--- src/rtl/alu_pkg.sv ---
// Shared definitions for the fetch sequencer and the downstream add/sub decoder.
package alu_pkg;

  localparam int unsigned DATA_W = 4;

  localparam logic [DATA_W-1:0] OP_ADD = 4'b1111;
  localparam logic [DATA_W-1:0] OP_SUB = 4'b0000;

  typedef enum logic [2:0] {
    StIdle,
    StRdOp,
    StRdA,
    StRdB,
    StCap,
    StPres,
    StFin
  } fetch_state_t;

  function automatic logic is_legal_op(input logic [DATA_W-1:0] op);
    return (op == OP_ADD) || (op == OP_SUB);
  endfunction

endpackage

--- src/rtl/instr_fetch_if.sv ---
// ROM read port plus the instruction valid/ready channel towards the decoder.
interface instr_fetch_if #(
  parameter int unsigned AddrW = 6
);
  import alu_pkg::*;

  logic              mem_en;
  logic [AddrW-1:0]  mem_addr;
  logic [DATA_W-1:0] mem_rdata;

  logic              instr_valid;
  logic              instr_ready;
  logic [DATA_W-1:0] instr_op;
  logic [DATA_W-1:0] instr_a;
  logic [DATA_W-1:0] instr_b;
  logic [3:0]        instr_idx;

  // Fetch sequencer side.
  modport master (
    output mem_en,
    output mem_addr,
    input  mem_rdata,
    output instr_valid,
    input  instr_ready,
    output instr_op,
    output instr_a,
    output instr_b,
    output instr_idx
  );

  // ROM / decoder side.
  modport slave (
    input  mem_en,
    input  mem_addr,
    output mem_rdata,
    input  instr_valid,
    output instr_ready,
    input  instr_op,
    input  instr_a,
    input  instr_b,
    input  instr_idx
  );

endinterface

--- src/rtl/instr_fetch.sv ---
// Walks a 1-cycle-latency program ROM, assembles (op, num_1, num_2) triples and
// hands legal ones to the decoder; illegal opcodes are skipped and flagged.
module instr_fetch
  import alu_pkg::*;
#(
  parameter int unsigned ProgDepth = 48
) (
  input  logic          clk,
  input  logic          rst_n,
  input  logic          i_start,
  input  logic [4:0]    i_prog_len,
  output logic          o_busy,
  output logic          o_done,
  output logic          o_err,
  instr_fetch_if.master bus
);

  localparam int unsigned AddrW    = $clog2(ProgDepth);
  localparam int unsigned MaxInstr = ProgDepth / 3;
  localparam logic [4:0]  MaxLen   = 5'(MaxInstr);

  fetch_state_t      r_state;
  logic [AddrW-1:0]  r_pc;
  logic [4:0]        r_cnt;
  logic [4:0]        r_len;
  logic              r_mem_en;
  logic [AddrW-1:0]  r_mem_addr;
  logic [DATA_W-1:0] r_op;
  logic [DATA_W-1:0] r_a;
  logic [DATA_W-1:0] r_b;
  logic [3:0]        r_idx;
  logic              r_valid;
  logic              r_done;
  logic              r_err;

  logic [4:0]        w_len_clamped;
  logic [AddrW-1:0]  w_pc_next;
  logic [4:0]        w_cnt_next;
  logic              w_last;
  logic              w_op_legal;
  logic              w_advance;

  assign w_len_clamped = (i_prog_len > MaxLen) ? MaxLen : i_prog_len;
  assign w_pc_next     = r_pc + AddrW'(3);
  assign w_cnt_next    = r_cnt + 5'd1;
  assign w_last        = (w_cnt_next == r_len);
  assign w_op_legal    = is_legal_op(r_op);
  // An instruction retires either by handshake or by being skipped as illegal.
  assign w_advance     = ((r_state == StCap) && !w_op_legal) ||
                         ((r_state == StPres) && bus.instr_ready);

  // Sequencer FSM; every output is a register updated on state entry.
  always_ff @(posedge clk or negedge rst_n) begin
    if (!rst_n) begin
      r_state    <= StIdle;
      r_pc       <= '0;
      r_cnt      <= '0;
      r_len      <= '0;
      r_mem_en   <= 1'b0;
      r_mem_addr <= '0;
      r_op       <= '0;
      r_a        <= '0;
      r_b        <= '0;
      r_idx      <= '0;
      r_valid    <= 1'b0;
      r_done     <= 1'b0;
      r_err      <= 1'b0;
    end else begin
      r_done <= 1'b0;
      unique case (r_state)
        StIdle: begin
          if (i_start) begin
            r_pc  <= '0;
            r_cnt <= '0;
            r_err <= 1'b0;
            r_len <= w_len_clamped;
            if (w_len_clamped == 5'd0) begin
              r_state <= StFin;
              r_done  <= 1'b1;
            end else begin
              r_state    <= StRdOp;
              r_mem_en   <= 1'b1;
              r_mem_addr <= '0;
            end
          end
        end
        StRdOp: begin
          r_state    <= StRdA;
          r_mem_addr <= r_pc + AddrW'(1);
        end
        StRdA: begin
          r_op       <= bus.mem_rdata;
          r_state    <= StRdB;
          r_mem_addr <= r_pc + AddrW'(2);
        end
        StRdB: begin
          r_a        <= bus.mem_rdata;
          r_state    <= StCap;
          r_mem_en   <= 1'b0;
          r_mem_addr <= '0;
        end
        StCap: begin
          r_b <= bus.mem_rdata;
          if (w_op_legal) begin
            r_idx   <= r_cnt[3:0];
            r_valid <= 1'b1;
            r_state <= StPres;
          end else begin
            r_err <= 1'b1;
          end
        end
        StPres: begin
          // Fields hold until the handshake; retirement handled below.
        end
        StFin: begin
          r_state <= StIdle;
        end
        default: begin
          r_state <= StIdle;
        end
      endcase

      if (w_advance) begin
        r_valid <= 1'b0;
        r_cnt   <= w_cnt_next;
        r_pc    <= w_pc_next;
        if (w_last) begin
          r_state <= StFin;
          r_done  <= 1'b1;
        end else begin
          r_state    <= StRdOp;
          r_mem_en   <= 1'b1;
          r_mem_addr <= w_pc_next;
        end
      end
    end
  end

  assign bus.mem_en      = r_mem_en;
  assign bus.mem_addr    = r_mem_addr;
  assign bus.instr_valid = r_valid;
  assign bus.instr_op    = r_op;
  assign bus.instr_a     = r_a;
  assign bus.instr_b     = r_b;
  assign bus.instr_idx   = r_idx;
  assign o_busy          = (r_state != StIdle);
  assign o_done          = r_done;
  assign o_err           = r_err;

endmodule

--- src/flat_wrapper.sv ---
// flat-port wrapper written by rule: the top's interface ports become plain ports
module instr_fetch_flat import alu_pkg::*;
#(
  parameter int unsigned ProgDepth = 48
)
  (clk, rst_n, i_start, i_prog_len, o_busy, o_done, o_err, bus_mem_en, bus_mem_addr, bus_mem_rdata, bus_instr_valid, bus_instr_ready, bus_instr_op, bus_instr_a, bus_instr_b, bus_instr_idx);
  instr_fetch_if #(.AddrW((6))) bus_i ();
  input  logic clk;
  input  logic rst_n;
  input  logic i_start;
  input  logic [4:0] i_prog_len;
  output logic o_busy;
  output logic o_done;
  output logic o_err;
  output wire logic [$bits(bus_i.mem_en)-1:0] bus_mem_en;
  output wire logic [$bits(bus_i.mem_addr)-1:0] bus_mem_addr;
  input wire logic [$bits(bus_i.mem_rdata)-1:0] bus_mem_rdata;
  output wire logic [$bits(bus_i.instr_valid)-1:0] bus_instr_valid;
  input wire logic [$bits(bus_i.instr_ready)-1:0] bus_instr_ready;
  output wire logic [$bits(bus_i.instr_op)-1:0] bus_instr_op;
  output wire logic [$bits(bus_i.instr_a)-1:0] bus_instr_a;
  output wire logic [$bits(bus_i.instr_b)-1:0] bus_instr_b;
  output wire logic [$bits(bus_i.instr_idx)-1:0] bus_instr_idx;
  assign bus_mem_en = bus_i.mem_en;
  assign bus_mem_addr = bus_i.mem_addr;
  assign bus_i.mem_rdata = bus_mem_rdata;
  assign bus_instr_valid = bus_i.instr_valid;
  assign bus_i.instr_ready = bus_instr_ready;
  assign bus_instr_op = bus_i.instr_op;
  assign bus_instr_a = bus_i.instr_a;
  assign bus_instr_b = bus_i.instr_b;
  assign bus_instr_idx = bus_i.instr_idx;
  instr_fetch #(.ProgDepth(ProgDepth)) u_core (.clk(clk), .rst_n(rst_n), .i_start(i_start), .i_prog_len(i_prog_len), .o_busy(o_busy), .o_done(o_done), .o_err(o_err), .bus(bus_i));
endmodule
--- config.mk ---
export PLATFORM = ihp-sg13g2
export DESIGN_NAME = instr_fetch_flat
export DESIGN_NICKNAME = d
export VERILOG_FILES = /design/src/rtl/alu_pkg.sv /design/src/rtl/instr_fetch_if.sv /design/src/rtl/instr_fetch.sv /design/src/flat_wrapper.sv
export SDC_FILE = /design/constraint.sdc
export NUM_CORES = 1
export LEC_CHECK = 0
export ABC_AREA = 0
export BUFFER_PORTS_ARGS = -buffer_cell sg13g2_buf_2
export CAP_MARGIN = 20
export CORE_ASPECT_RATIO = 0.8
export CORE_MARGIN = 22
export CORE_UTILIZATION = 30
export DETAILED_ROUTE_END_ITERATION = 6
export PLACE_DENSITY = 0.51
export SLEW_MARGIN = 25
export SYNTH_ARGS = -nofsm -noshare
export SYNTH_HDL_FRONTEND = slang
export SYNTH_SLANG_ARGS = --single-unit
--- constraint.sdc ---
create_clock -name clk -period 1.7 [get_ports clk]
set_input_delay 0.255 -clock clk [delete_from_list [all_inputs] [get_ports clk]]
set_output_delay 0.255 -clock clk [all_outputs]
set_load 0.01 [all_outputs]
--- ihp-sg13g2_excerpts/config.mk ---
# Some lines of ihp-sg13g2/config.mk
# The design's config.mk overrides what is set with ?=.
export DONT_USE_CELLS += \
sg13g2_lgcp_1 \
sg13g2_sighold \
sg13g2_slgcp_1 \
sg13g2_dfrbp_2
export IO_PLACER_V ?= Metal2
export IO_PLACER_H ?= Metal3
export CORE_MARGIN ?= 17.5
export PLACE_DENSITY ?= 0.65
export MIN_ROUTING_LAYER    ?= Metal2
export MAX_ROUTING_LAYER    ?= Metal5
--- ihp-sg13g2_excerpts/tech.lef ---
# Some lines of ihp-sg13g2/lef/sg13g2_tech.lef
LAYER Metal1
  TYPE ROUTING ;
  DIRECTION HORIZONTAL ;
  PITCH 0.42 ;
  WIDTH 0.16 ;
END Metal1
LAYER Metal2
  TYPE ROUTING ;
  DIRECTION VERTICAL ;
  PITCH 0.48 ;
  WIDTH 0.20 ;
END Metal2
LAYER Metal3
  TYPE ROUTING ;
  DIRECTION HORIZONTAL ;
  PITCH 0.42 ;
  WIDTH 0.20 ;
END Metal3
LAYER Metal4
  TYPE ROUTING ;
  DIRECTION VERTICAL ;
  PITCH 0.48 ;
  WIDTH 0.20 ;
END Metal4
LAYER Metal5
  TYPE ROUTING ;
  DIRECTION HORIZONTAL ;
  PITCH 0.42 ;
  WIDTH 0.20 ;
END Metal5
# Some lines of ihp-sg13g2/lef/sg13g2_stdcell.lef
SITE CoreSite
  CLASS CORE ;
  SIZE 0.48 BY 3.78 ;
END CoreSite
--- ihp-sg13g2_excerpts/setRC.tcl ---
# Some lines of ihp-sg13g2/setRC.tcl
# kohm/um and pF/um, for estimates until the routed wires are extracted.
set_layer_rc -layer Metal2 -resistance 2.53519E-03 -capacitance 1.69121E-04
set_layer_rc -layer Metal3 -resistance 1.54329E-03 -capacitance 1.82832E-04
set_layer_rc -layer Metal4 -resistance 6.31424E-04 -capacitance 1.66454E-04
set_layer_rc -layer Metal5 -resistance 6.84051E-04 -capacitance 8.57431E-05
set_wire_rc -signal -resistance 2.07259E-03 -capacitance 1.73072E-04
set_wire_rc -clock -resistance 2.48603E-03 -capacitance 1.44812E-04
--- ihp-sg13g2_excerpts/cells.lib ---
/* Parts of the Liberty data used for synthesis and timing (excerpt, values as in the source). It
   holds, for a selection of cell families, the type with the most total area after synthesis of run
   1. It also covers part of the worst setup path after synthesis of run 1. Delay tables are given
   for some arcs of that path, cut to the rows and columns near its slews and loads. Of an arc's
   conditions, only those that set its delay on the path are kept. The other tables are samples, cut
   to their first index points. Everything else is left out. */
/* ihp-sg13g2/lib/sg13g2_stdcell_typ_1p20V_25C.lib */
library (sg13g2_stdcell_typ_1p20V_25C) {
  delay_model : table_lookup;
  capacitive_load_unit (1,pf);
  leakage_power_unit : "1pW";
  time_unit : "1ns";
  voltage_unit : "1V";
  nom_temperature : 25;
  nom_voltage : 1.2;
  operating_conditions (sg13g2_stdcell_typ_1p20V_25C) {
    process : 1;
    temperature : 25;
    voltage : 1.2;
  }
  power_lut_template (POWER_7x7ds1) {
    variable_1 : input_transition_time;
    variable_2 : total_output_net_capacitance;
  }
  lu_table_template (TIMING_DELAY_7x7ds1) {
    variable_1 : input_net_transition;
    variable_2 : total_output_net_capacitance;
  }
  power_lut_template (passive_POWER_7x1ds1) {
    variable_1 : input_transition_time;
  }
  cell (sg13g2_a21o_1) {
    area : 12.7008;
    cell_leakage_power : 158.296;
    pin (X) {
      direction : "output";
      function : "((A1*A2)+B1)";
    }
    pin (A1) {
      direction : "input";
      capacitance : 0.00271758;
    }
    pin (A2) {
      direction : "input";
      capacitance : 0.00280734;
    }
    pin (B1) {
      direction : "input";
      capacitance : 0.00263163;
    }
  }
  cell (sg13g2_a221oi_1) {
    area : 14.5152;
    pin (Y) {
      direction : "output";
      function : "!((A1*A2)+(B1*B2)+C1)";
      timing () {
        related_pin : "B1";
        timing_sense : negative_unate;
        timing_type : combinational;
        when : "(A1 * !A2 * B2 * !C1)";
        cell_rise (TIMING_DELAY_7x7ds1) {
          index_1 ("0.0186, 0.0966, 0.174");
          index_2 ("0.001, 0.0234, 0.039");
          values ( \
            "0.0954356, 0.296232, 0.433787", \
            "0.122105, 0.32595, 0.464102", \
            "0.141586, 0.351917, 0.490416" \
          );
        }
        cell_fall (TIMING_DELAY_7x7ds1) {
          index_1 ("0.0186, 0.0966");
          index_2 ("0.001, 0.0234");
          values ( \
            "0.0456987, 0.140543", \
            "0.0772352, 0.182867" \
          );
        }
      }
    }
    pin (A1) {
      direction : "input";
      capacitance : 0.00296655;
    }
    pin (A2) {
      direction : "input";
      capacitance : 0.00300247;
    }
    pin (B1) {
      direction : "input";
      capacitance : 0.00292453;
    }
    pin (B2) {
      direction : "input";
      capacitance : 0.00302059;
    }
    pin (C1) {
      direction : "input";
      capacitance : 0.0028559;
    }
  }
  cell (sg13g2_and2_1) {
    area : 9.072;
    pin (X) {
      direction : "output";
      function : "(A*B)";
      timing () {
        related_pin : "A";
        timing_sense : positive_unate;
        timing_type : combinational;
        cell_rise (TIMING_DELAY_7x7ds1) {
          index_1 ("0.174, 0.3294");
          index_2 ("0.001, 0.0234");
          values ( \
            "0.119611, 0.190195", \
            "0.149466, 0.222967" \
          );
        }
      }
    }
    pin (A) {
      direction : "input";
      capacitance : 0.00254256;
    }
    pin (B) {
      direction : "input";
      capacitance : 0.00253612;
    }
  }
  cell (sg13g2_dfrbpq_1) {
    area : 48.9888;
    cell_leakage_power : 510.516;
    pin (Q) {
      direction : "output";
      function : "IQ";
    }
    pin (CLK) {
      direction : "input";
      capacitance : 0.00276968;
      internal_power () {
        rise_power (passive_POWER_7x1ds1) {
          index_1 ("0.0186, 0.0966, 0.174");
          values ( \
            "0.0110468, 0.0106605, 0.0106869" \
          );
        }
      }
    }
    pin (D) {
      direction : "input";
      capacitance : 0.00141962;
    }
    pin (RESET_B) {
      direction : "input";
      capacitance : 0.00508666;
    }
    ff (IQ,IQN) {
      clear : "RESET_B'";
      clocked_on : "CLK";
      next_state : "D";
    }
  }
  cell (sg13g2_mux2_1) {
    area : 18.144;
    cell_leakage_power : 246.339;
    pin (X) {
      direction : "output";
      function : "(!S*A0)+(S*A1)";
      internal_power () {
        related_pin : "S";
        rise_power (POWER_7x7ds1) {
          index_1 ("0.0186, 0.0966, 0.174");
          index_2 ("0.001, 0.0234");
          values ( \
            "0.00907677, 0.00945737", \
            "0.00898543, 0.00934673", \
            "0.00895423, 0.00924473" \
          );
        }
      }
    }
    pin (A0) {
      direction : "input";
      capacitance : 0.00278055;
    }
    pin (A1) {
      direction : "input";
      capacitance : 0.00288461;
    }
    pin (S) {
      direction : "input";
      capacitance : 0.00505031;
    }
  }
  cell (sg13g2_nand2_1) {
    area : 7.2576;
    cell_leakage_power : 81.2456;
    pin (Y) {
      direction : "output";
      function : "!(A*B)";
    }
    pin (A) {
      direction : "input";
      capacitance : 0.00288593;
    }
    pin (B) {
      direction : "input";
      capacitance : 0.00297812;
    }
  }
  cell (sg13g2_o21ai_1) {
    area : 9.072;
    cell_leakage_power : 126.64;
    pin (Y) {
      direction : "output";
      function : "!((A1+A2)*B1)";
      timing () {
        related_pin : "A2";
        timing_sense : negative_unate;
        timing_type : combinational;
        cell_rise (TIMING_DELAY_7x7ds1) {
          index_1 ("0.0186, 0.0966");
          index_2 ("0.001, 0.0234");
          values ( \
            "0.0584838, 0.216364", \
            "0.0878974, 0.251992" \
          );
        }
      }
    }
    pin (A1) {
      direction : "input";
      capacitance : 0.00337155;
    }
    pin (A2) {
      direction : "input";
      capacitance : 0.0033406;
    }
    pin (B1) {
      direction : "input";
      capacitance : 0.00320963;
    }
  }
  cell (sg13g2_or4_1) {
    area : 14.5152;
    pin (X) {
      direction : "output";
      function : "(A+B+C+D)";
      timing () {
        related_pin : "A";
        timing_sense : positive_unate;
        timing_type : combinational;
        cell_fall (TIMING_DELAY_7x7ds1) {
          index_1 ("0.0186, 0.0966, 0.174");
          index_2 ("0.001, 0.0234");
          values ( \
            "0.186325, 0.273292", \
            "0.21251, 0.299456", \
            "0.231399, 0.318971" \
          );
        }
      }
    }
    pin (A) {
      direction : "input";
      capacitance : 0.00258785;
    }
    pin (B) {
      direction : "input";
      capacitance : 0.00249715;
    }
    pin (C) {
      direction : "input";
      capacitance : 0.00246439;
    }
    pin (D) {
      direction : "input";
      capacitance : 0.00238229;
    }
  }
}
* Yosys cells after proc, flatten, opt, wreduce, memory -nomap -nowiden
Index checks and enable logic that the tools add are counted.
** Word-level totals
- Bits in registers :: 45
- Word-level logic and storage cells :: 84
- Input port bits :: 13
- Output and inout port bits :: 27
** Cells by class
- Add/subtract/negate cells :: 4
- Eq/ne operators :: 12
- Reduce and logical (&&, ||, !) cells :: 20
- Order comparisons :: 1
- Mux-type cells :: 34
** Operators with widths (number)
- $mux 6 :: 7
- $pmux 6 s4 :: 1
- $mux 5 :: 4
- $pmux 3 s6 :: 1
- $mux 3 :: 5
- $mux 1 :: 14
- $add 6x2->6 const B :: 2
- $reduce_bool 2->1 :: 5
- $reduce_and 2->1 :: 4
- $add 6x1->6 const B :: 1
- $eq 3x2->1 const B :: 2
- $eq 3x3->1 const B :: 2
- $reduce_and 3->1 :: 2
- $add 5x1->5 const B :: 1
- $eq 5x5->1 :: 1
- $gt 5x5->1 const B :: 1
- $logic_not 5->1 :: 1
- $eq 4x4->1 const B :: 1
- $logic_not 4->1 :: 1
- $ne 2x2->1 const B :: 2
- $pmux 1 s2 :: 2
- $eq 3x1->1 const B :: 1
- $logic_not 3->1 :: 1
- $ne 3x1->1 const B :: 1
- 6 further kinds :: 8

* Depth between registers and ports, before layout
Gate-level depths: netlist of run 1.
- Depth after elaboration :: 8
- Gate-level depth with buffers :: 8
- Gate-level depth less buffers :: 5

* Least setup slack after synthesis of run 1
No wires, ideal clock.
- Path kind :: input to register
- Start point :: in i_prog_len[1]
- End point :: reg u_core.r_mem_addr[0] (netlist: u_core.bus.mem_addr[0])
- Slack :: 555 ps
- Buffers on the path :: 0
- Arrival time :: 1007 ps
- Stages :: 5
- Setup time :: 138 ps
- Data required time :: 1562 ps
- Cell sequence :: or4_1 > o21ai_1 > and2_1 > a221oi_1 > a221oi_1
** On the way
- Longest elaborated chain between the ends :: 8
** Ends and longest elaborated chain
- from (decl) :: line flat_wrapper.sv:11 : input logic [4:0] i_prog_len;
- $gt 5x5->1 :: line instr_fetch.sv:43 : assign w_len_clamped = (i_prog_len > MaxLen) ? MaxLen : i_prog_len;
- $mux 5 (*) :: line instr_fetch.sv:43
- $logic_not 5->1 (*) :: line instr_fetch.sv:77 : if (w_len_clamped == 5'd0) begin
- $mux 6 (*) :: line instr_fetch.sv:77
- $mux 6 (*) :: line instr_fetch.sv:72 : if (i_start) begin
- $pmux 6 s4 (*) :: line instr_fetch.sv:70 : unique case (r_state)
- $mux 6 :: line instr_fetch.sv:127 : if (w_last) begin
- $mux 6 (*) :: line instr_fetch.sv:123 : if (w_advance) begin
- to (signal assigned) :: line instr_fetch.sv:89 : r_mem_addr <= r_pc + AddrW'(1);
- to (signal assigned) :: line instr_fetch.sv:94 : r_mem_addr <= r_pc + AddrW'(2);
- to (signal assigned) :: line instr_fetch.sv:133 : r_mem_addr <= w_pc_next;
- to (decl) :: line instr_fetch.sv:27 : logic [AddrW-1:0] r_mem_addr;
Every way passes the cells marked *; elsewhere a longest branch is shown, timed or not.
A chain may end at the register's enable or synchronous reset.

* Worst setup path in the final report of run 1
- Start point :: reg u_core.r_cnt[2]
- End point :: reg u_core.r_mem_addr[1] (netlist: u_core.bus.mem_addr[1])
** On the way
- Longest elaborated chain between the ends :: 4
** Ends and longest elaborated chain
- from (decl) :: line instr_fetch.sv:24 : logic [4:0] r_cnt;
- from (signal assigned) :: line instr_fetch.sv:125 : r_cnt <= w_cnt_next;
- $add 5x1->5 :: line instr_fetch.sv:45 : assign w_cnt_next = r_cnt + 5'd1;
- $eq 5x5->1 :: line instr_fetch.sv:46 : assign w_last = (w_cnt_next == r_len);
- $mux 6 :: line instr_fetch.sv:127
- $mux 6 :: line instr_fetch.sv:123
Every way passes these cells.

* Cells and area after synthesis of run 1, for the excerpt's cell types
** Cells by type
- dfrbpq_1 :: number 45, area 2204.5 sq um
- mux2_1 :: number 25, area 453.6 sq um
- o21ai_1 :: number 28, area 254.0 sq um
- nand2_1 :: number 18, area 130.6 sq um
- a21o_1 :: number 9, area 114.3 sq um
- a221oi_1 :: number 4, area 58.1 sq um
- and2_1 :: number 5, area 45.4 sq um
- or4_1 :: number 2, area 29.0 sq um
- types not in the excerpt (24) :: number 107, area 1055.9 sq um
- total :: number 243, area 4345.4 sq um

* Cell delays on the worst setup path before layout of run 1
No wires, ideal clock.
** Start of the path
- Path kind :: input to register
- Arrival at the input port :: 0.2550 ns
** Arcs
- or4_1 :: pins A->X, edge in and out fall->fall, slew at the input 0.0000 ns, fanout 4, output load 0.0123 pF, arc delay 0.2240 ns, arrival at the output 0.4790 ns
- o21ai_1 :: pins A2->Y, edge in and out fall->rise, slew at the input 0.0718 ns, fanout 6, output load 0.0181 pF, arc delay 0.2024 ns, arrival at the output 0.6814 ns
- and2_1 :: pins A->X, edge in and out rise->rise, slew at the input 0.2134 ns, fanout 2, output load 0.0058 pF, arc delay 0.1426 ns, arrival at the output 0.8240 ns
- a221oi_1 :: pins B1->Y, edge in and out rise->fall, slew at the input 0.0437 ns, fanout 1, output load 0.0029 pF, arc delay 0.0643 ns, arrival at the output 0.8883 ns
- a221oi_1 :: pins B1->Y, edge in and out fall->rise, slew at the input 0.0752 ns, fanout 1, output load 0.0014 pF, arc delay 0.1185 ns, arrival at the output 1.0068 ns
** At the end point
- Arrival time :: 1.0068 ns
- Data required time :: 1.5619 ns
- Slack :: 0.5551 ns

==> results of run 1 <==
## logic make-up (layout without fill, tap and decap cells)
kind of cell,count (synthesis),count (layout)
flip-flops,45,45
buffers and inverters,20,81
AO/OA/AOI/OAI,55,55
XOR/XNOR,9,9
AND/OR/NAND/NOR,89,89
multiplexers,25,25
## worst min-delay path by stage
| stage | depth (start not counted) | slack [ps] | endpoint | startpoint |
|---|---|---|---|---|
| final | 3 | 200 | u_core.r_len[2]$_DFFE_PN0P_ | i_prog_len[2] |
| after global routing | 3 | 190 | u_core.r_len[2]$_DFFE_PN0P_ | i_prog_len[2] |
| after CTS | 3 | 190 | u_core.r_len[2]$_DFFE_PN0P_ | i_prog_len[2] |
| after detailed placement | 2 | 290 | u_core.bus.instr_valid$_DFFE_PN0P_ | u_core.bus.instr_valid$_DFFE_PN0P_ |
| after global placement | 2 | 290 | u_core.bus.instr_valid$_DFFE_PN0P_ | u_core.bus.instr_valid$_DFFE_PN0P_ |
| after floorplan | 2 | 270 | u_core.r_len[2]$_DFFE_PN0P_ | u_core.r_len[2]$_DFFE_PN0P_ |
## layout make-up
type | instances | area share
clock buffer | 9 | 0.0268
sequential | 45 | 0.453
multi-input combinational | 178 | 0.403
inverter | 10 | 0.0112
timing repair buffer | 59 | 0.103
clock inverter | 3 | 0.00335
## metrics by stage
| step | power [mW] | util | instance area, um^2 | std cells | hold slack (ps) |
|---|---|---|---|---|---|
| finish | 3.96 | 0.342 | 4870 | 304 | 201 |
| global route | 4.20 | 0.342 | 4870 | 304 | 187 |
| CTS | 4.00 | 0.342 | 4870 | 304 | 189 |
| detailed placement | 3.55 | 0.332 | 4720 | 292 | 292 |
| global placement | 3.56 | 0.332 | 4720 | 292 | 293 |
| floorplan | 3.12 | - | 4350 | 243 | 270 |
## power by group
group          switching, mW  internal (mW)  total (mW)
Sequential             0.207           1.98        2.19
Combinational          0.704          0.630        1.33
Clock                  0.242          0.200       0.443
Total                   1.15           2.81        3.96
## per-layer routing
metal,up-vias,part of all wire,GRT usage
Metal4,0,0.013,0
Metal2,894,0.46,0.0909
Metal5,-,0,0
Metal1,1016,-,-
Metal3,36,0.53,0.0846
## registers in the layout (all words and copies together) (netlist names), 4 cells and up
| register | cells |
|---|---|
| u_core.r_len | 5 |
| u_core.r_cnt | 5 |
| u_core.bus.instr_idx | 4 |
| u_core.bus.mem_addr | 6 |
| u_core.r_pc | 6 |
| u_core.bus.instr_b | 4 |
| u_core.bus.instr_op | 4 |
| u_core.bus.instr_a | 4 |
## placed cells by master (no fill, tap or decap), drive strengths merged
| master | n |
|---|---|
| buf | 68 |
| dfrbpq | 45 |
| o21ai | 28 |
| mux2 | 25 |
| nand2 | 20 |
| inv | 13 |
| a21oi | 12 |
| nand3 | 12 |
| nor2 | 12 |
| nand2b | 10 |
| nor3 | 9 |
| a21o | 9 |
| xnor2 | 7 |
| and2 | 5 |
| or2 | 4 |
| a221oi | 4 |
| and3 | 3 |
| nand4 | 3 |
| xor2 | 2 |
| nor2b | 2 |
| a22oi | 2 |
| or4 | 2 |
| nand3b | 2 |
| or3 | 2 |
| nor4 | 2 |
| and4 | 1 |
## critical path, stage by stage (launching register included)
cell,delay [ps]
sg13g2_dfrbpq_1,250
sg13g2_nand4_1,240
sg13g2_xnor2_1,120
sg13g2_nand2_1,130
sg13g2_o21ai_1,110
sg13g2_buf_1,220
sg13g2_mux2_1,210
==> summary.md, run 1 <==
| Metric | Value |
|---|---|
| Layout Area Growth over Synthesis | `12.1%` |
| Clock Sink Count | `45` |
| Pre-CTS setup slack | `276 ps` |
| Critical path start-end classification | `reg -> reg` |
| Critical path data required time | `1820 ps` |
| Worst-Margin Slew | `319 ps` |
| Gate Count Post-Synth | `243` |
| Yosys Warn Count | `1` |
| Violation count after the first detailed-routing iteration | `92` |
| Main combinational cell family by area after synthesis | `simple AND/OR/NAND/NOR gates` |
| Part of the cycle the worst path needs | `0.810` |
| Total length of routed Metal4 wires | `106 um` |
| Share of the yosys chip area belonging to registers | `0.507` |
| Main synth FF type | `sg13g2_dfrbpq_1` |
| Vert. Die Dim | `152 um` |
| Count of boundary I/O pins | `40` |
| Worst r2r path cells | `6` |
| FMAX | `0.726 GHz` |
| Cell type with the largest total area after synthesis | `sg13g2_dfrbpq_1` |
| Maximum number of pins on one net before global-route repair | `9` |
| Cell at the root of the clock tree | `sg13g2_buf_4` |
| DR WL/cell | `27.7 um` |
| Max cap viols | `0` |
| Metal3 wire len | `4.44 mm` |
| DIE AREA | `27,100 um^2` |
| Kind of end point of the critical path | `register` |
| Maximum clock skew at final layout | `3.90 ps` |
| Final critical-path required period | `1380 ps` |
| Multiplexer share of the synthesized area | `0.104` |
| Post-detail-place hpwl | `6.53 mm` |
| Clock tree from TritonCTS | `built` |
| Register bit count reported by yosys | `45` |
| Sort of element at the start of the critical path | `register` |
| Data arrival time of the critical path | `1500 ps` |
| Relative max-transition margin | `0.873` |
| Most common cell in the synthesized netlist | `sg13g2_dfrbpq_1` |
| GPL Wtd Cong | `0.491` |
| Final Setup Violations | `0` |
| Sequential cell area | `2200 um^2` |
| Final Slew Violations | `0` |
| Worst setup path end | `u_core.bus.mem_addr[1]$_DFF_PN0_` |
| Launch point of the critical path | `u_core.r_cnt[2]$_DFFE_PN0P_` |
| Tapcell Cnt | `0` |
| Number of levels in the clock H-tree | `3` |
| Most instantiated cells after synthesis | `sg13g2_dfrbpq_1 (45), sg13g2_o21ai_1 (28), sg13g2_mux2_1 (25)` |
| Post-Synthesis Mean Instance Area | `17.9 um^2` |
| Slack of the worst reg-to-reg path | `320 ps` |
| Clock slew at the register clock pins of the worst setup and hold paths | `50 ps` |
| All-layer global routing usage | `0.0439` |
| Residual DRC | `0` |
| Vias per cell | `6.40` |
| Synthesized-area fraction occupied by ao, oa, aoi and oai cells | `0.128` |
| Overall die width | `179 um` |
| Final hold viol count | `0` |
| Remaining antenna violation count | `0` |
| Hold-fix buffers, CTS | `0` |
| Setup repair after global routing missed its margin | `no` |
| Final-layout setup total negative slack | `0 ps` |
| Max Root-Sink Buffers | `2` |
| Initial core utilization | `0.305` |
| Antenna violations before repair | `0` |
| Result of the run | `finished clean` |
| Setup Fix Bufs, Post-CTS | `0` |
| Count of distinct cell types in the synthesized netlist | `32` |
| 1st-pass router iterations | `4` |
| Xor and xnor area share after synthesis | `0.0301` |
| Clock buffers created by TritonCTS | `9` |
| Fraction of the mapped netlist area in simple logic gates | `0.189` |
| Vias in the first global route | `2,108` |
| Quantity of I/O buffers inserted on ports | `39` |
| First-pass GRT wire length | `13.4 mm` |
| Max-fanout violation count | `0` |
| Power per cell area | `814 nW/um^2` |
| Least setup slack across all paths after layout | `323 ps` |
| Remaining global-route overflow | `0` |
| Vias | `1,946` |
| Antenna Diode Count | `0` |
| Multi-input gate area in the final layout | `1960 um^2` |
| FF-to-FF Start | `u_core.r_cnt[2]$_DFFE_PN0P_` |
| Cell area after technology mapping | `4350 um^2` |
| Biggest area contributors in the synthesized netlist | `sg13g2_dfrbpq_1 (51%), sg13g2_mux2_1 (10%), sg13g2_o21ai_1 (5.8%)` |
| Reg-to-reg critical path endpoint | `u_core.bus.mem_addr[1]$_DFF_PN0_` |
| Share of layout cells above drive strength 1 | `0.174` |
| Routed wire length | `8.42 mm` |
| Wire length on Metal2 | `3.87 mm` |
| Largest voltage drop on the vdd net | `0.0465 V` |
| Final #Nets | `316` |
| Post-synth top area share | `0.507` |
| Cells resized by post-CTS repair | `0` |
| Filler cell count | `953` |
| Mapped Nets | `256` |
| Number of rows in the core area | `28` |
| Highest fanout seen on the critical path | `8` |
| Floorplan Core Area | `14,200 um^2` |
| Leakage power summed over all cells | `599 nW` |
| Clock latency reported for the late side of the worst-skew pair | `230 ps` |
| Type of the worst min-delay path | `in -> reg` |
Note: power is estimated with default switching activity, not from simulation.
==> inputs of run 2 (changes only) <==
--- a/config.mk
+++ b/config.mk
@@ -12,7 +12,7 @@
 export CORE_MARGIN = 22
 export CORE_UTILIZATION = 30
 export DETAILED_ROUTE_END_ITERATION = 6
-export PLACE_DENSITY = 0.51
+export PLACE_DENSITY = 0.53
 export SLEW_MARGIN = 25
 export SYNTH_ARGS = -nofsm -noshare
 export SYNTH_HDL_FRONTEND = slang
==> constraint.sdc (replaced) <==
create_clock -name clk -period 1.24 [get_ports clk]
set_input_delay 0.186 -clock clk [delete_from_list [all_inputs] [get_ports clk]]
set_output_delay 0.186 -clock clk [all_outputs]
set_load 0.01 [all_outputs]
==> run 2 against run 1 <==
Effect of this change: sequential share of layout area shrank 2.7 points; critical endpoint unchanged; cell count grew 9.9%; clock skew grew 1.7 ps; highest routed layer unchanged; clock power grew 35%; largest power group unchanged; global-route usage grew 0.051 points; design area grew 6.8%.
==> summary.md, run 2 (same netlist as run 1, synthesis figures left out) <==
| Metric | Value |
|---|---|
| Largest voltage drop on the vdd net | `0.00783 V` |
| Max Root-Sink Buffers | `2` |
| Relative max-transition margin | `0.903` |
| Antenna violations before repair | `0` |
| Pre-CTS setup slack | `19.7 ps` |
| Type of the worst min-delay path | `in -> reg` |
| Final Setup Violations | `0` |
| Worst-Margin Slew | `243 ps` |
| Number of levels in the clock H-tree | `3` |
| Maximum clock skew at final layout | `5.56 ps` |
| Layout Area Growth over Synthesis | `19.7%` |
| GPL Wtd Cong | `0.490` |
| Cell at the root of the clock tree | `sg13g2_buf_4` |
| Final hold viol count | `0` |
| Leakage power summed over all cells | `583 nW` |
| FF-to-FF Start | `u_core.r_cnt[0]$_DFFE_PN0P_` |
| Data arrival time of the critical path | `1290 ps` |
| Launch point of the critical path | `u_core.r_cnt[0]$_DFFE_PN0P_` |
| FMAX | `0.851 GHz` |
| Maximum number of pins on one net before global-route repair | `9` |
| Final Slew Violations | `0` |
| Highest fanout seen on the critical path | `8` |
| First-pass GRT wire length | `13.5 mm` |
| Vias per cell | `5.94` |
| Overall die width | `179 um` |
| All-layer global routing usage | `0.0444` |
| Vert. Die Dim | `152 um` |
| Least setup slack across all paths after layout | `65.5 ps` |
| Smallest hold slack | `134 ps` |
| Design Power | `5.66 mW` |
| DR WL/cell | `26.0 um` |
| Max cap viols | `0` |
| Initial core utilization | `0.305` |
| Routed wire length | `8.68 mm` |
| Wire length on Metal2 | `4.16 mm` |
| Tapcell Cnt | `0` |
| Critical path start-end classification | `reg -> reg` |
| Final-layout setup total negative slack | `0 ps` |
| Part of the cycle the worst path needs | `0.947` |
| Clock latency reported for the late side of the worst-skew pair | `230 ps` |
| 1st-pass router iterations | `4` |
| Final non-filler cell area | `5200 um^2` |
| Quantity of I/O buffers inserted on ports | `39` |
| Hold Path Origin | `i_prog_len[3]` |
| Clock slew at the register clock pins of the worst setup and hold paths | `50 ps` |
| Floorplan Core Area | `14,200 um^2` |
| Kind of end point of the critical path | `register` |
| Setup repair after global routing missed its margin | `yes` |
| Sort of element at the start of the critical path | `register` |
| Vias in the first global route | `2,163` |
| DIE AREA | `27,100 um^2` |
| Clock buffers created by TritonCTS | `9` |
| Metal3 wire len | `4.35 mm` |
| Commonest cells after routing, fill and taps aside | `sg13g2_buf_2 (45), sg13g2_dfrbpq_1 (39), sg13g2_buf_1 (38)` |
| Share of layout cells above drive strength 1 | `0.219` |
| Highest metal layer with signal wires | `Metal4` |
| Final #Nets | `346` |
| Result of the run | `finished clean` |
| Clock Sink Count | `45` |
| Residual DRC | `0` |
| Violation count after the first detailed-routing iteration | `78` |
| Max-fanout violation count | `0` |
| Total length of routed Metal4 wires | `166 um` |
| Antenna Diode Count | `0` |
| Power per cell area | `1090 nW/um^2` |
| Most common cell after layout, fill and taps aside | `sg13g2_buf_2` |
| Hold-fix buffers, CTS | `0` |
| Remaining antenna violation count | `0` |
| Remaining global-route overflow | `0` |
| Vias | `1,985` |
| Critical path data required time | `1360 ps` |
| Post-place instance area | `4980 um^2` |
| Post-detail-place hpwl | `6.76 mm` |
| Count of boundary I/O pins | `40` |
| Clock tree from TritonCTS | `built` |
| Filler cell count | `941` |
| Number of rows in the core area | `28` |
| Final critical-path required period | `1170 ps` |
-- run 2: power breakdown --
group / switching, mW / internal, mW
Combinational: 1.03 / 1.03
Clock: 0.323 / 0.274
Sequential: 0.273 / 2.73
-- run 2: area by class of cell --
type / count / area (um^2) / area share
clock buffers: 9 / 131 / 0.0251
clock inverters: 3 / 16.3 / 0.00314
inverters: 10 / 54.4 / 0.0105
multi-input cells: 178 / 1980 / 0.380
flip-flops and latches: 45 / 2220 / 0.426
repair buffers: 89 / 807 / 0.155
-- run 2: metrics by stage --
step,util,cells
final,0.366,334
after global routing,0.366,334
after CTS,0.361,328
after detailed placement,0.350,316
after global placement,0.350,316
after floorplan,-,243
-- run 2: final timing paths --
kind / slack, ps / cells past startpoint / to
hold / removal: 130 / 3 / u_core.r_len[3]$_DFFE_PN0P_
min in group asynchronous: 150 / 1 / u_core.r_cnt[1]$_DFFE_PN0P_
setup reg to reg: 70 / 6 / u_core.bus.mem_addr[1]$_DFF_PN0_
hold reg to reg: 300 / 2 / u_core.bus.instr_valid$_DFFE_PN0P_
max in group asynchronous: 710 / 3 / u_core.bus.mem_addr[1]$_DFF_PN0_
setup / recovery: 70 / 6 / u_core.bus.mem_addr[1]$_DFF_PN0_
-- run 2: routing by layer --
layer   GRT usage  vias to the layer above
Metal4          0                        0
Metal1          -                     1076
Metal2     0.0962                      881
Metal5          0                        -
Metal3     0.0823                       28
-- run 2: repair_timing --
action,in CTS,in global routing
setup endpoints to repair,0,17
setup buffers,0,6
resized for setup,0,9
-- run 2: critical path, stage by stage (launching register included) --
cell and delay (ps):
sg13g2_dfrbpq_1 250, sg13g2_nand4_1 190, sg13g2_xnor2_1 120, sg13g2_nand2_1 90
sg13g2_o21ai_1 100, sg13g2_buf_4 150, sg13g2_mux2_1 170
==> inputs of run 3 (changes only) <==
--- a/config.mk
+++ b/config.mk
@@ -12,6 +12,7 @@
 export CORE_MARGIN = 22
 export CORE_UTILIZATION = 30
 export DETAILED_ROUTE_END_ITERATION = 6
+export HOLD_SLACK_MARGIN = 0.08
 export PLACE_DENSITY = 0.53
 export SLEW_MARGIN = 25
 export SYNTH_ARGS = -nofsm -noshare
==> constraint.sdc (replaced) <==
create_clock -name clk -period 1.24 [get_ports clk]
set_input_delay 0.186 -clock clk [delete_from_list [all_inputs] [get_ports clk]]
set_output_delay 0.186 -clock clk [all_outputs]
set_load 0.1 [all_outputs]
==> run 3 against run 2 <==
Effect of this change: register-to-register slack hardly changed; sequential share of layout area is 0.18 points lower; clock skew rose by 3.2 ps; power up 21%; design area rose by 0.66%; critical path depth is the same.
==> summary.md, run 3 (same netlist as run 1, synthesis figures left out) <==
| Metric | Value |
|---|---|
| Maximum number of pins on one net before global-route repair | `9` |
| Max-fanout violation count | `0` |
| Clock tree from TritonCTS | `built` |
| Floorplan Core Area | `14,200 um^2` |
| Cell at the root of the clock tree | `sg13g2_buf_4` |
| Total instance count after detailed placement | `318` |
| Post-Route Utilization | `0.368` |
| Final non-filler cell area | `5230 um^2` |
| Final Setup Violations | `0` |
| Critical path data required time | `1360 ps` |
| Reg-to-reg critical path endpoint | `u_core.r_cnt[2]$_DFFE_PN0P_` |
| Ordered list of cells on the worst path | `or4_1 -> nand4_1 -> and2_2 -> buf_4 -> mux2_1 -> a21o_1` |
| Result of the run | `finished clean` |
| Critical path start-end classification | `reg -> reg` |
| Max cap viols | `0` |
| Violation count after the first detailed-routing iteration | `59` |
| First-pass GRT wire length | `13.8 mm` |
| Pre-CTS setup slack | `34.1 ps` |
| Power per cell area | `1310 nW/um^2` |
| Most common cell after layout, fill and taps aside | `sg13g2_buf_1` |
| Type of the worst min-delay path | `in -> reg` |
| All-layer global routing usage | `0.0455` |
| Largest voltage drop on the vdd net | `0.00968 V` |
| Post-place instance area | `4950 um^2` |
| Initial core utilization | `0.305` |
| Vias per cell | `5.84` |
| Least setup slack across all paths after layout | `78.9 ps` |
| Routed wire length | `8.99 mm` |
| Clock latency reported for the late side of the worst-skew pair | `240 ps` |
| Number of levels in the clock H-tree | `3` |
| Final #Nets | `351` |
| Antenna Diode Count | `0` |
| DR WL/cell | `26.2 um` |
| Data arrival time of the critical path | `1290 ps` |
| Quantity of I/O buffers inserted on ports | `39` |
| Vias | `2,004` |
| Residual DRC | `0` |
| Worst-Margin Slew | `240 ps` |
| Remaining antenna violation count | `0` |
| Vias in the first global route | `2,183` |
| Design Power | `6.87 mW` |
| Overall die width | `179 um` |
| Slowest cell on the critical path | `sg13g2_or4_1` |
| Maximum clock skew at final layout | `8.78 ps` |
| Post-detail-place hpwl | `7.11 mm` |
| Highest fanout seen on the critical path | `8` |
| Number of buffers and inverters on the critical path | `1` |
| Layout Area Growth over Synthesis | `20.5%` |
| Final hold viol count | `0` |
| Critical path's top delay family | `simple AND/OR/NAND/NOR gates` |
| Smallest hold slack | `128 ps` |
| Clock slew at the register clock pins of the worst setup and hold paths | `50 ps` |
| Filler cell count | `931` |
| Count of boundary I/O pins | `40` |
| Worst r2r path cells | `6` |
| Share of layout cells above drive strength 1 | `0.219` |
| FF-to-FF Start | `u_core.bus.instr_op[1]$_DFFE_PN0P_` |
| Max Root-Sink Buffers | `2` |
| Destination of the worst hold path | `u_core.r_len[3]$_DFFE_PN0P_` |
| Clock Sink Count | `45` |
| Relative max-transition margin | `0.904` |
| GPL Wtd Cong | `0.476` |
| Biggest cell delay along the critical path | `240 ps` |
| Sort of element at the start of the critical path | `register` |
| 1st-pass router iterations | `4` |
| Leakage power summed over all cells | `584 nW` |
| Final Slew Violations | `0` |
| Antenna violations before repair | `0` |
| Hold Path Origin | `i_prog_len[3]` |
| Final-layout setup total negative slack | `0 ps` |
| Number of rows in the core area | `28` |
| Tapcell Cnt | `0` |
| Vert. Die Dim | `152 um` |
| Hold-fix buffers, CTS | `0` |
| Clock buffers created by TritonCTS | `9` |
| Commonest cells after routing, fill and taps aside | `sg13g2_buf_1 (49), sg13g2_buf_2 (45), sg13g2_dfrbpq_1 (36)` |
| Final critical-path required period | `1160 ps` |
| Kind of end point of the critical path | `register` |
| Slack of the worst reg-to-reg path | `80 ps` |
| Cell count of the worst hold path | `3` |
| Final std cells w/o fill | `343` |
| DIE AREA | `27,100 um^2` |
| Remaining global-route overflow | `0` |
| FMAX | `0.861 GHz` |
| Part of the cycle the worst path needs | `0.936` |
## run 3: cell count changes in the layout (fill, tap and decap cells not counted)
cell / before / now
sg13g2_buf_1: 38 / 49
sg13g2_buf_8: 4 / 0
sg13g2_nor3_2: 1 / 2
sg13g2_nor2_2: 2 / 1
sg13g2_dfrbpq_1: 39 / 36
sg13g2_dfrbpq_2: 6 / 9
sg13g2_buf_4: 11 / 13
sg13g2_nor4_1: 1 / 0
sg13g2_nor4_2: 1 / 2
sg13g2_nor2_1: 10 / 11
sg13g2_nor3_1: 8 / 7
## run 3: how the worst max path moves through the flow
stage                                        from                          endpoint  slack, ps  cells past startpoint
2_1_floorplan  u_core.bus.instr_op[1]$_DFFE_PN0P_        u_core.r_pc[4]$_DFFE_PN0P_        -40                      7
3_3_place_gp                        i_prog_len[1]  u_core.bus.mem_addr[2]$_DFF_PN0_         50                      7
5_1_grt               u_core.r_cnt[0]$_DFFE_PN0P_  u_core.bus.mem_addr[3]$_DFF_PN0_         -3                      6
3_5_place_dp                        i_prog_len[1]  u_core.bus.mem_addr[2]$_DFF_PN0_         30                      7
6_report       u_core.bus.instr_op[1]$_DFFE_PN0P_       u_core.r_cnt[2]$_DFFE_PN0P_         80                      6
4_1_cts             u_core.r_state[0]$_DFFE_PN0P_                            o_busy          9                      5
## run 3: repair_timing
action / CTS / global route
setup buffers: 0 / 9
pin swaps: 0 / 12
setup endpoints to repair: 1 / 17
resized for setup: 1 / 11
hold endpoints to repair: 0 / 0
## run 3: layer usage
metal / routed length [um] / track usage
Metal2: 4450 / 0.0973
Metal3: 4500 / 0.0855
Metal4: 43 / 0
Metal5: 0 / 0
## run 3: layout make-up
type                    instances  area, um^2  share of cell area
clock inverters                 3        16.3             0.00312
flip-flops and latches         45        2220               0.424
multi-input cells             178        1990               0.380
inverters                      10        54.4              0.0104
repair buffers                 94         793               0.151
clock buffers                  13         160              0.0305
## run 3: worst min-delay path, cell delays in order
cell,delay [ps]
sg13g2_buf_2,60
sg13g2_nand2b_1,40
sg13g2_o21ai_1,50
## run 3: report_power, final
group	switching (mW)	total, mW	internal (mW)
Combinational	2.15	3.19	1.04
Sequential	0.291	3.03	2.74
Clock	0.345	0.656	0.310
